`src/rtl/i2c_target.sv`:
```
// I2C target (responder) with a small CPU register interface.
// Answers one 7-bit address. Bytes written by the initiator land in RXDATA;
// bytes read by the initiator come from TXDATA, or 0xFF when TXDATA is empty.
// SDA is open-drain: sdaOe=1 pulls the line low. SCL is never stretched.
module i2c_target #(
    parameter int         SYNC_STAGES = 2,
    parameter logic [6:0] RESET_ADDR  = 7'h42
) (
    input  logic        clk,
    input  logic        reset,
    input  logic        read,
    input  logic        write,
    input  logic [1:0]  address,
    input  logic [31:0] dataIn,
    output logic        readValid,
    output logic [31:0] dataOut,
    output logic        irq,
    input  logic        sclIn,
    input  logic        sdaIn,
    output logic        sdaOe
);

    typedef enum logic [2:0] {
        IDLE, ADDR, ADDR_ACK, RX_DATA, RX_ACK, TX_DATA, TX_ACK, WAIT_STOP
    } state_t;

    state_t state;

    logic [SYNC_STAGES-1:0] scl_sync, sda_sync;
    logic scl, sda, scl_q, sda_q;
    logic scl_rise, scl_fall, start, stop;

    logic       enable;
    logic [6:0] own_addr;
    logic [7:0] rx_data, tx_data, shreg, tx_sh, tx_next;
    logic [2:0] bit_cnt;
    logic       got8;
    logic       rx_full, tx_empty, rx_overrun, dir_read, stop_seen, tx_req;
    logic       addressed, match;
    logic [31:0] read_mux;
    logic       unused_bits;

    assign unused_bits = ^dataIn[31:8];

    assign scl = scl_sync[SYNC_STAGES-1];
    assign sda = sda_sync[SYNC_STAGES-1];

    // Line events, all taken from the synchronised pins
    assign scl_rise = scl & ~scl_q;
    assign scl_fall = ~scl & scl_q;
    assign start    = scl & scl_q & sda_q & ~sda;
    assign stop     = scl & scl_q & ~sda_q & sda;

    // Only the data phases count as "addressed"; IDLE/ADDR/WAIT_STOP do not
    assign addressed = (state == ADDR_ACK) || (state == RX_DATA) || (state == RX_ACK) ||
                       (state == TX_DATA) || (state == TX_ACK);

    // Own address 0 is reserved for general call, which this target ignores
    assign match = (own_addr != 7'd0) && (shreg[7:1] == own_addr);

    // Byte handed to the initiator at the end of each ACK phase
    assign tx_next = tx_empty ? 8'hFF : tx_data;

    assign irq = rx_full | tx_req | stop_seen;

    // Synchroniser chains; the idle bus level is high on both lines
    always_ff @(posedge clk or posedge reset) begin
        if (reset) begin
            scl_sync <= '1;
            sda_sync <= '1;
            scl_q    <= 1'b1;
            sda_q    <= 1'b1;
        end else begin
            scl_sync <= {scl_sync[SYNC_STAGES-2:0], sclIn};
            sda_sync <= {sda_sync[SYNC_STAGES-2:0], sdaIn};
            scl_q    <= scl;
            sda_q    <= sda;
        end
    end

    // Register file read mux
    always_comb begin
        read_mux = 32'd0;
        case (address)
            2'd0: read_mux = {24'd0, enable, own_addr};
            2'd2: read_mux = {24'd0, rx_data};
            2'd3: read_mux = {25'd0, tx_req, stop_seen, dir_read, rx_overrun,
                              addressed, tx_empty, rx_full};
            default: read_mux = 32'd0;
        endcase
    end

    // CPU read port: data presented exactly one cycle after the strobe
    always_ff @(posedge clk or posedge reset) begin
        if (reset) begin
            readValid <= 1'b0;
            dataOut   <= 32'd0;
        end else begin
            readValid <= read;
            dataOut   <= read ? read_mux : 32'd0;
        end
    end

    // Register writes and the bus FSM; FSM sets come last so they beat CPU clears
    always_ff @(posedge clk or posedge reset) begin
        if (reset) begin
            state      <= IDLE;
            sdaOe      <= 1'b0;
            enable     <= 1'b0;
            own_addr   <= RESET_ADDR;
            rx_data    <= 8'h00;
            tx_data    <= 8'hFF;
            shreg      <= 8'h00;
            tx_sh      <= 8'hFF;
            bit_cnt    <= 3'd0;
            got8       <= 1'b0;
            rx_full    <= 1'b0;
            tx_empty   <= 1'b1;
            rx_overrun <= 1'b0;
            dir_read   <= 1'b0;
            stop_seen  <= 1'b0;
            tx_req     <= 1'b0;
        end else begin
            if (write) begin
                case (address)
                    2'd0: begin
                        own_addr <= dataIn[6:0];
                        enable   <= dataIn[7];
                    end
                    2'd1: begin
                        tx_data  <= dataIn[7:0];
                        tx_empty <= 1'b0;
                        tx_req   <= 1'b0;
                    end
                    2'd3: begin
                        if (dataIn[3]) rx_overrun <= 1'b0;
                        if (dataIn[5]) stop_seen  <= 1'b0;
                    end
                    default: ;
                endcase
            end
            if (read && address == 2'd2) rx_full <= 1'b0;

            if (!enable) begin
                state <= IDLE;
                sdaOe <= 1'b0;
            end else if (start) begin
                state   <= ADDR;
                bit_cnt <= 3'd0;
                got8    <= 1'b0;
                sdaOe   <= 1'b0;
            end else if (stop) begin
                if (addressed) stop_seen <= 1'b1;
                state <= IDLE;
                sdaOe <= 1'b0;
            end else begin
                // Every SCL rise samples a bit; phases that ignore it reset the count on exit
                if (scl_rise) begin
                    shreg   <= {shreg[6:0], sda};
                    bit_cnt <= bit_cnt + 3'd1;
                    if (bit_cnt == 3'd7) got8 <= 1'b1;
                end
                case (state)
                    IDLE, WAIT_STOP: ;
                    ADDR: begin
                        if (scl_fall && got8) begin
                            got8    <= 1'b0;
                            bit_cnt <= 3'd0;
                            if (match) begin
                                state    <= ADDR_ACK;
                                sdaOe    <= 1'b1;
                                dir_read <= shreg[0];
                            end else begin
                                state <= WAIT_STOP;
                                sdaOe <= 1'b0;
                            end
                        end
                    end
                    ADDR_ACK: begin
                        if (scl_fall) begin
                            bit_cnt <= 3'd0;
                            got8    <= 1'b0;
                            if (dir_read) begin
                                state    <= TX_DATA;
                                tx_sh    <= tx_next;
                                sdaOe    <= ~tx_next[7];
                                tx_empty <= 1'b1;
                            end else begin
                                state <= RX_DATA;
                                sdaOe <= 1'b0;
                            end
                        end
                    end
                    RX_DATA: begin
                        if (scl_fall && got8) begin
                            got8    <= 1'b0;
                            bit_cnt <= 3'd0;
                            if (!rx_full) begin
                                rx_data <= shreg;
                                rx_full <= 1'b1;
                                sdaOe   <= 1'b1;
                                state   <= RX_ACK;
                            end else begin
                                rx_overrun <= 1'b1;
                                sdaOe      <= 1'b0;
                                state      <= WAIT_STOP;
                            end
                        end
                    end
                    RX_ACK: begin
                        if (scl_fall) begin
                            bit_cnt <= 3'd0;
                            got8    <= 1'b0;
                            sdaOe   <= 1'b0;
                            state   <= RX_DATA;
                        end
                    end
                    TX_DATA: begin
                        if (scl_fall) begin
                            if (got8) begin
                                got8    <= 1'b0;
                                bit_cnt <= 3'd0;
                                sdaOe   <= 1'b0;
                                state   <= TX_ACK;
                            end else begin
                                tx_sh <= {tx_sh[6:0], 1'b0};
                                sdaOe <= ~tx_sh[6];
                            end
                        end
                    end
                    TX_ACK: begin
                        // Only an ACK keeps us here long enough to see the fall
                        if (scl_rise) begin
                            if (sda) state  <= WAIT_STOP;
                            else     tx_req <= 1'b1;
                        end else if (scl_fall) begin
                            bit_cnt  <= 3'd0;
                            got8     <= 1'b0;
                            state    <= TX_DATA;
                            tx_sh    <= tx_next;
                            sdaOe    <= ~tx_next[7];
                            tx_empty <= 1'b1;
                        end
                    end
                    default: state <= IDLE;
                endcase
            end
        end
    end

endmodule

```
`config.mk`:
```
export PLATFORM = ihp-sg13g2
export DESIGN_NAME = i2c_target
export DESIGN_NICKNAME = d
export VERILOG_FILES = /design/src/rtl/i2c_target.sv
export SDC_FILE = /design/constraint.sdc
export NUM_CORES = 1
export LEC_CHECK = 0
export CAP_MARGIN = 20
export CORE_ASPECT_RATIO = 0.5
export CORE_MARGIN = 22
export CORE_UTILIZATION = 29
export CTS_CLUSTER_SIZE = 7
export DETAILED_ROUTE_END_ITERATION = 10
export DONT_BUFFER_PORTS = 1
export PLACE_DENSITY_LB_ADDON = 0.08
export SYNTH_ARGS = -nofsm -noshare
export SYNTH_HDL_FRONTEND = slang
export SYNTH_SLANG_ARGS = --single-unit
```
`constraint.sdc`:
```
create_clock -name clk -period 2 [get_ports clk]
set_input_delay 0.3 -clock clk [delete_from_list [all_inputs] [get_ports clk]]
set_output_delay 0.3 -clock clk [all_outputs]
set_load 0.02 [all_outputs]
```
; ---- Word level (Yosys, flattened, before mapping)
; Cells that the tools add are included.
[word_totals]
input_bits = 40
reg_bits = 92
output_inout_bits = 35
[classes]
bitwise_logic = 18
n_addsub = 1
reduce_logical = 21
n_mux = 101
n_eq_ne = 29
[ops]
columns = cell, n
row1 = 3-bit 2-to-1 mux, 22
row2 = 1-bit 2-to-1 mux, 63
row3 = 7-bit 2-to-1 mux, 6
row4 = 5-bit != test (second input constant), 7
row5 = 32-bit 2-to-1 mux, 1
row6 = 8-bit one-hot mux with 3 select lines, 1
row7 = 7-bit one-hot mux with 3 select lines, 1
row8 = 3-bit one-hot mux with 6 select lines, 1
row9 = 2-bit != test (second input constant), 7
row10 = 3-bit == test (second input constant), 4
row11 = 6-bit != test (second input constant), 2
row12 = 3-bit one-hot mux with 4 select lines, 1
row13 = 6-bit AND reduction, 2
row14 = 10-bit AND reduction, 1
row15 = 9-bit by 3-bit != test with 1-bit output (second input constant), 1
row16 = 1-bit NOT, 9
row17 = 9-bit AND reduction, 1
row18 = 8-bit 2-to-1 mux, 1
row19 = 8-bit AND reduction, 1
row20 = 1-bit AND, 7
row21 = 7-bit == test, 1
row22 = 7-bit nonzero test, 1
row23 = 3-bit by 2-bit == test with 1-bit output (second input constant), 2
row24 = 1-bit one-hot mux with 6 select lines, 1
row25 = other kinds (16), 26

; ---- Depth between registers and ports, before layout
; Gate-level depths: netlist (run 1).
[logic_depth]
word_depth = 9
ltp_mapped = 7

; ---- Worst setup path before layout (run 1)
; No wires, ideal clock.
[synth_timing]
path_kind = reg-to-reg
startpoint = register state[0]
endpoint = register rx_data[2]
setup_time_ps = 122
path_slack_ps = 859
synth_period_minus_slack_ps = 1141
arrival_ps = 1019
t_required_ps = 1878
stages_incl_launch_ff = 6
path_cell_list = dfrbpq_1 > buf_16 > nor2b_2 > nand4_1 > nor2_2 > mux2_1
[synth_between]
elab_chain_cells = 2
[synth_rtl]
columns = item, line_no
row1 = start: declaration, 27  ; state_t state;
row2 = start signal: assignment, 107  ; state <= IDLE;
row3 = start signal: assignment, 145  ; state <= IDLE;
row4 = start signal: assignment, 148  ; state <= ADDR;
row5 = 3-bit by 2-bit == test with 1-bit output, 163  ; case (state)
row6 = 6-bit AND reduction (no source line), -
row7 = end signal: assignment, 199  ; rx_data <= shreg;
row8 = end: declaration, 35  ; logic [7:0] rx_data, tx_data, shreg, tx_sh, tx_next;
; No other way between the ends.
; A chain may end at the register's enable or synchronous reset.

; ---- Worst setup path in the final report (run 1)
[layout_timing]
startpoint = register scl_sync[1]
endpoint = register rx_data[3]
[layout_between]
elab_chain_cells = 5
[layout_rtl]
columns = item, line_no
row1 = start: declaration, 29  ; logic [SYNC_STAGES-1:0] scl_sync, sda_sync;
row2 = start signal: assignment, 74  ; scl_sync <= {scl_sync[SYNC_STAGES-2:0], sclIn};
row3 = 1-bit AND, "51, 52"
row4 = "1-bit AND, on equally long branches (2 in a row)", "52, 51"
row5 = 1-bit NOT (no source line), -
row6 = 6-bit AND reduction (no source line) *, -
; Mark *: on every way between the ends. The rest lies on a longest branch, timed or not.

==> out/metrics.csv, run 1 <==
metric,value,unit
register area share after synthesis,54.74,%
post-cts gate resize count,0,
GPL Wtd Cong,0.5037,
total grt overflow,0,
first-pass GRT wire length,17860,um
CTS Sinks,68,
WS Path Type,flop to flop,
NumNets Final,410,
# DRC,0,
num ports,75,
Peak Freq,0.7236,GHz
clock slew seen by the registers of the worst setup and hold paths,0.03,ns
Switching Share,20.39,%
RSZ-0062 raised after global routing,false,
wl on Metal2,5804,um
Cell Int Power,0.003624,W
initial antenna violation count,0,
Worst-Margin Slew,0.4897,ns
critical path launch point type,flop,
combinational group share of total power,11.4,%
Final Hold Vio Count,0,
nature of the critical path endpoint,flop,
worst relative slew slack,80.47,%
Post-synth top cells,"dfrbpq_1 (68), buf_1 (35), mux2_1 (29), o21ai_1 (28), nand2_1 (26)",
layout cell share with drive strength beyond 1,7.105,%
Seq cells post-synth,68,
required time worst endpoint,2.18,ns
Max Clock Skew,0.01023,ns
die area,0.03644,mm2
Final Non-Filler Cells,380,
Clock Latency Late Sink,0.29,ns
ANT cells,0,
Final setup viols,0,
most frequent cell after synthesis,dfrbpq_1,
CTS tree,done,
cell area after synthesis,0.006085,mm2
P_sw,0.0009287,W
pin count of the biggest net entering global routing,23,
TritonCTS Buffers,17,
Root Driver,buf_8,
Worst VDD drop,16.68,mV
Layout area overhead,13.54,%
Yosys Warn Count,1,
All-Layer GR Usage,4.447,%
Synth Instances,341,
Metal3 routed WL,5868,um
Routed WL,11770,um
Leak,862.8,nW
Final period util,69.10,%
Initial Utilization,30.28,%
Clock power frac,37.5,%
ys flop type,dfrbpq_1,
Max Root-Sink Buffers,2,
H-tree levels,4,
starting DRC count in detailed routing,131,
vias in the first global route,2521,
Post-Syn Area per Cell,17.85,um2
Tmin final,1.382,ns
max-cap violation count,0,
routed len/inst,30.96,um
CP max FO,8,
DR vias/cell,6.155,
setup TNS,0,ns
"top cells by area, synth","dfrbpq_1 (55%), mux2_1 (8.6%), buf_1 (4.2%), o21ai_1 (4.2%), a21oi_1 (3.4%)",
pins over their fanout limit,1,
chip height,146.4,um
Synth top area share,54.74,%
failing checks,max-fanout violations,
Flop pwr share,51.1,%
Core Footprint,0.02010,mm2
status,"finished, violations left",
Row Count,26,
placed insts,350,
DP HPWL,9162,um
number of port buffers,0,
largest area contributor in the synthesized netlist,dfrbpq_1,
post-synthesis cell type count,32,
pwr/cell area,659.1,mW/mm2
Metal4 WL,92,um
antenna-violating nets left,0,
Die X,248.9,um
"Arr. time, crit path",1.56,ns
worst min path class,input pin to flop,
via count,2339,
well-tap cell count,0,
Max Slew Vio Count,0,
postcts setup bufs,0,
DR pass1 iterations,4,
cell type report:
type                            instances  area, um2
Clock buffer                           17      749.3
Clock inverter                         12      65.32
Fill cell                            1297      13190
Inverter                               18      97.98
Multi-Input combinational cell        216       2295
Sequential cell                        68       3331
Tie cell                               24      174.2
Timing Repair Buffer                   25      196.0
repair_timing:
item,4_1_cts,5_1_grt
endpoints found under the setup margin,0,0
hold buffers,0,1
hold endpoints to repair,0,1
cell usage in the layout, fill, tap and decap left out, types with 5 or more instances in the layout:
master,n
a21o_1,5
buf_16,16
mux2_1,29
tielo,24
nor2_1,21
o21ai_1,28
nor3_1,5
nand4_1,7
and2_1,6
inv_1,30
nand2b_1,18
xnor2_1,6
dfrbpq_1,68
a21oi_1,23
buf_1,21
nand3b_1,5
nand3_1,13
nand2_1,26
registers in the layout, indices dropped and copies added (netlist names), 2 cells and up:
| register | flops |
|---|---|
| rx_data | 8 |
| tx_data | 8 |
| scl_sync | 2 |
| bit_cnt | 3 |
| tx_sh | 7 |
| shreg | 8 |
| dataOut | 8 |
| state | 3 |
| own_addr | 7 |
| sda_sync | 2 |
worst max-delay path, cell delays in order (launching register included):
cell and delay, ns:
dfrbpq_1 0.22, nor2b_2 0.20, nand4_1 0.27, nor2_2 0.12, buf_1 0.26, mux2_1 0.21
power groups by stage:
stage,logic [W],clock network (W),registers (W)
after global routing,0.000584,0.00180,0.00235
after global placement,0.000511,0,0.00234
after detailed placement,0.000512,0,0.00235
final,0.000517,0.00171,0.00233
after floorplan,0.000481,0,0.00229
after CTS,0.000516,0.00175,0.00233
path summary, 6_finish.rpt:
path	slack, ns	from	to	depth (start not counted)
worst max-delay path	0.62	scl_sync[1]	rx_data[3]	5
worst min-delay path	0.06	sdaIn	sda_sync[0]	1
worst max register to register	0.62	scl_sync[1]	rx_data[3]	5
worst min register to register	0.19	sda_sync[0]	sda_sync[1]	0
max in group asynchronous	1.28	reset	stop_seen	3
min in group asynchronous	0.27	reset	scl_sync[0]	1
per-layer routing:
layer	global-route usage (%)	up-vias	part of all wire, %
Metal1	-	1229	-
Metal2	9.781	1088	49
Metal3	8.154	22	50
Metal4	0	0	0.78
Metal5	0	-	0
logic make-up after synthesis:
logic type      share of synthesized area, %
mux                                    8.647
compound gates                         10.14
other cells                           0.1193
buf+inv                                7.424
xor+xnor                               1.908
flops                                  54.74
simple gates                           17.02
metrics by stage:
stage                     util [%]  hold slack (ns)  cell area, um2  setup WS, ns  total power [W]
after floorplan                  -           0.1836            6252        0.3045         0.002775
after global placement       30.25           0.1850            6078        0.6101         0.002854
after detailed placement     30.25           0.1853            6078        0.5697         0.002858
after CTS                    34.30          0.01495            6893        0.5893         0.004593
after global routing         34.38          0.04486            6909        0.4997         0.004732
final                        34.38          0.06183            6909        0.6180         0.004554
Power figures use the tool's default switching activity.
==> inputs of run 2 (changes only) <==
==> constraint.sdc (replaced) <==
create_clock -name clk -period 1.2 [get_ports clk]
set_input_delay 0.18 -clock clk [delete_from_list [all_inputs] [get_ports clk]]
set_output_delay 0.18 -clock clk [all_outputs]
set_load 0.02 [all_outputs]
==> out/metrics.csv, run 2 (synthesis results as in run 1) <==
metric,value,unit
status,"finished, violations left",
failing checks,max-fanout violations,
total grt overflow,0,
num ports,75,
first-pass GRT wire length,18430,um
Final Hold Vio Count,0,
Peak Freq,0.8960,GHz
well-tap cell count,0,
Final period util,93.01,%
All-Layer GR Usage,4.606,%
Routed WL,12350,um
worst hold margin,0.01586,ns
die area,0.03644,mm2
antenna-violating nets left,0,
postcts setup bufs,0,
# DRC,0,
Layout area overhead,22.21,%
GPL Wtd Cong,0.5059,
pin count of the biggest net entering global routing,23,
DR vias/cell,5.867,
starting DRC count in detailed routing,103,
required time worst endpoint,1.37,ns
Clock Latency Late Sink,0.30,ns
nature of the critical path endpoint,flop,
Die X,248.9,um
critical path launch point type,flop,
Worst Hold Path Cells,2,
r2r setup slk,0.08,ns
layout cell share with drive strength beyond 1,10.19,%
RSZ-0062 raised after global routing,false,
Leak,840.6,nW
via count,2476,
chip height,146.4,um
vias in the first global route,2725,
setup TNS,0,ns
Final Non-Filler Cells,422,
worst min path class,input pin to flop,
clock slew seen by the registers of the worst setup and hold paths,0.03,ns
pins over their fanout limit,1,
"most common cell after layout, fill and taps aside",dfrbpq_1,
number of port buffers,0,
Core Footprint,0.02010,mm2
max-cap violation count,0,
"commonest non-fill, non-tap cells in the layout","dfrbpq_1 (64), buf_1 (39), inv_1 (29), mux2_1 (29), o21ai_1 (28)",
Worst-Margin Slew,0.2548,ns
CTS Sinks,68,
H-tree levels,4,
Initial Utilization,30.28,%
worst relative slew slack,89.84,%
Tmin final,1.116,ns
Max Root-Sink Buffers,2,
Max Slew Vio Count,0,
R2R depth,6,
Max Clock Skew,0.01338,ns
DR pass1 iterations,4,
DP HPWL,9352,um
pwr/cell area,1043,mW/mm2
CTS tree,done,
initial antenna violation count,0,
Row Count,26,
routed len/inst,29.27,um
ANT cells,0,
Final setup viols,0,
WS Path Type,flop to flop,
placed insts,376,
"Arr. time, crit path",1.29,ns
Worst VDD drop,11.33,mV
NumNets Final,452,
Filler cells,1254,
TritonCTS Buffers,17,
CP max FO,7,
Root Driver,buf_8,
## run 2: cell count changes in the layout (fill, tap and decap cells not counted), moves of 4 or more
cell           before  now
buf_1              21   39
buf_2               3    7
dlygate4sd3_1       1   17
dfrbpq_2            0    4
dfrbpq_1           68   64
## run 2: worst paths after layout
kind,from,end
max,state[2],state[1]
min,address[0],dataOut[0]
max reg2reg,state[2],state[1]
min reg2reg,sda_sync[0],sda_sync[1]
max in group asynchronous,reset,tx_data[2]
min in group asynchronous,reset,sda_sync[0]
## run 2: metrics by stage
stage	area (um2)	power (W)	setup slack [ns]	util, %
floorplan	6254	0.004620	0.05897	-
global placement	6312	0.004851	0.02398	31.41
detailed placement	6320	0.004856	-0.004240	31.45
CTS	7337	0.007808	0.03558	36.51
global route	7437	0.008071	0.009895	37.01
finish	7437	0.007756	0.08393	37.01
## run 2: worst max-delay path, stage by stage (launching register included)
cell and delay (ns):
dfrbpq_2 0.22, buf_2 0.12, and2_1 0.10, o21ai_1 0.12, a21oi_2 0.15, a21oi_2 0.11, mux2_1 0.18
## run 2: per-layer routing
metal,global-route usage [%],vias up,share of wire (%),wire length (um)
Metal1,-,1319,-,-
Metal2,9.950,1149,50,6171
Metal5,0,-,0,0
Metal3,8.586,8,50,6157
Metal4,0,0,0.17,21
## run 2: cell type report
type	instances	area (um2)	area share (%)
Clock buffer	17	749.3	10.08
Clock inverter	12	65.32	0.8783
Inverter	18	99.79	1.342
Multi-Input combinational cell	216	2310	31.06
Sequential cell	68	3339	44.89
Tie cell	24	174.2	2.342
Timing Repair Buffer	67	700.4	9.417
## run 2: timing repair
action                                  4_1_cts  5_1_grt
resized for setup                             1        8
endpoints found under the setup margin        1        8
gates cloned                                  0        0
hold buffers                                 12        5
hold endpoints to repair                     19        4
pin swaps                                     0        2
## run 2: power by group
part | switching [W] | internal [W]
sequential | 0.000211 | 0.00364
combinational | 0.000558 | 0.000485
clock | 0.000844 | 0.00202
total | 0.00161 | 0.00614
==> inputs of run 3 (changes only) <==
--- a/config.mk
+++ b/config.mk
@@ -12,6 +12,7 @@
 export CTS_CLUSTER_SIZE = 7
 export DETAILED_ROUTE_END_ITERATION = 10
 export DONT_BUFFER_PORTS = 1
+export MAX_ROUTING_LAYER = Metal4
 export PLACE_DENSITY_LB_ADDON = 0.08
 export SYNTH_ARGS = -nofsm -noshare
 export SYNTH_HDL_FRONTEND = slang
==> out/metrics.csv, run 3 (synthesis results as in run 1) <==
metric,value,unit
ANT cells,0,
WS Path Type,flop to flop,
total power,0.007746,W
CTS Sinks,68,
placed insts,376,
status,"finished, violations left",
CP max FO,4,
critical path launch point type,flop,
Peak Freq,0.9024,GHz
Worst VDD drop,11.26,mV
CTS tree,done,
Final Non-Filler Cells,420,
via count,2463,
R2R Path Start,own_addr[2],
Max Slew Vio Count,0,
Metal3 routed WL,6121,um
GPL Wtd Cong,0.6264,
pin count of the biggest net entering global routing,23,
All-Layer GR Usage,6.383,%
worst relative slew slack,89.54,%
nature of the critical path endpoint,flop,
min-delay src,address[0],
post-layout util,36.85,%
wl on Metal2,6180,um
total grt overflow,0,
Clock Latency Late Sink,0.30,ns
TritonCTS Buffers,17,
worst hold margin,0.01811,ns
routed len/inst,29.29,um
pwr/cell area,1046,mW/mm2
Crit path largest cell delay,0.21,ns
worst min path class,input pin to flop,
num ports,75,
NumNets Final,450,
Metal4 WL,0,um
RSZ-0062 raised after global routing,false,
Final period util,92.35,%
Filler cells,1257,
chip height,146.4,um
Final setup viols,0,
"worst slack, placed",-0.004240,ns
starting DRC count in detailed routing,124,
Max Clock Skew,0.01149,ns
"critical path, cell by cell",xnor2_1 -> nand3_1 -> nor3_2 -> buf_4 -> nand2_1 -> a221oi_1,
Root Driver,buf_8,
pins over their fanout limit,1,
initial antenna violation count,0,
Storage cell area,0.003339,mm2
Multi-input gate area,0.002310,mm2
number of port buffers,0,
failing checks,max-fanout violations,
DP HPWL,9352,um
max-cap violation count,0,
die area,0.03644,mm2
Core Footprint,0.02010,mm2
first-pass GRT wire length,18450,um
Final Hold Vio Count,0,
# DRC,0,
critical-path cell with the highest stage delay,dfrbpq_2,
layout cell share with drive strength beyond 1,10.24,%
DR pass1 iterations,4,
Worst Hold Path Cells,2,
required time worst endpoint,1.34,ns
r2r setup slk,0.09,ns
R2R depth,6,
Worst-Margin Slew,0.2622,ns
Hold Path End,dataOut[0],
Initial Utilization,30.28,%
H-tree levels,4,
clock slew seen by the registers of the worst setup and hold paths,0.03,ns
Tmin final,1.108,ns
reg2reg end,sdaOe,
vias in the first global route,2731,
Layout area overhead,21.68,%
well-tap cell count,0,
PnR worst setup slack,0.09184,ns
DR vias/cell,5.864,
Die X,248.9,um
antenna-violating nets left,0,
"Arr. time, crit path",1.25,ns
Row Count,26,
Leak,841.8,nW
postcts setup bufs,0,
"commonest non-fill, non-tap cells in the layout","dfrbpq_1 (64), buf_1 (39), inv_1 (29), mux2_1 (29), o21ai_1 (28)",
"most common cell after layout, fill and taps aside",dfrbpq_1,
Max Root-Sink Buffers,2,
Routed WL,12300,um
run 3: changes by cell type in the layout (fill, tap and decap cells not counted), sizes merged:
cell | before | now
dlygate4sd3 | 17 | 15
run 3: repair_timing:
action	CTS	global route
endpoints found under the hold margin	19	4
endpoints found under the setup margin	1	8
gates resized for setup	1	8
hold buffers	12	3
pin swaps	0	2
run 3: report_power, final:
part | internal [W] | total [W] | switching (W)
logic | 0.000480 | 0.00104 | 0.000557
registers | 0.00364 | 0.00385 | 0.000211
clock network | 0.00202 | 0.00286 | 0.000841
total | 0.00614 | 0.00775 | 0.00161
run 3: critical path: cells and delay by family (launching register included):
| kind | cells | cell delay [ns] |
|---|---|---|
| and+or+nand+nor | 3 | 0.35 |
| DFF | 1 | 0.21 |
| AOI/OAI and AO/OA | 1 | 0.15 |
| buffers and inverters | 1 | 0.14 |
| xor gates and xnor gates | 1 | 0.10 |
run 3: metal layers:
layer / part of all wire [%] / track usage [%]
Metal3: 50 / 8.539
Metal2: 50 / 9.987
Metal4: 0 / 0
Metal5: 0 / -
run 3: worst max path at each step:
stage | start | end | slack (ns) | cells past startpoint
floorplan | state[0] | rx_data[2] | 0.06 | 5
global placement | own_addr[4] | sdaOe | 0.02 | 6
detailed placement | own_addr[4] | sdaOe | -0.004 | 6
CTS | shreg[3] | sdaOe | 0.04 | 6
global route | shreg[2] | sdaOe | 0.007 | 6
finish | own_addr[2] | sdaOe | 0.09 | 6
run 3: stage by stage:
stage                     instance area [um2]  setup TNS [ns]
after floorplan                          6254               0
after global placement                   6312               0
after detailed placement                 6320       -0.004240
after CTS                                7337               0
after global routing                     7405               0
final                                    7405               0
run 3: area by class of cell:
| class | count | area share (%) |
|---|---|---|
| clock buffers | 17 | 10.12 |
| clock inverters | 12 | 0.8821 |
| inverters | 18 | 1.348 |
| multi-input cells | 216 | 31.19 |
| flip-flops and latches | 68 | 45.09 |
| tie cells | 24 | 2.352 |
| repair buffers | 65 | 9.017 |
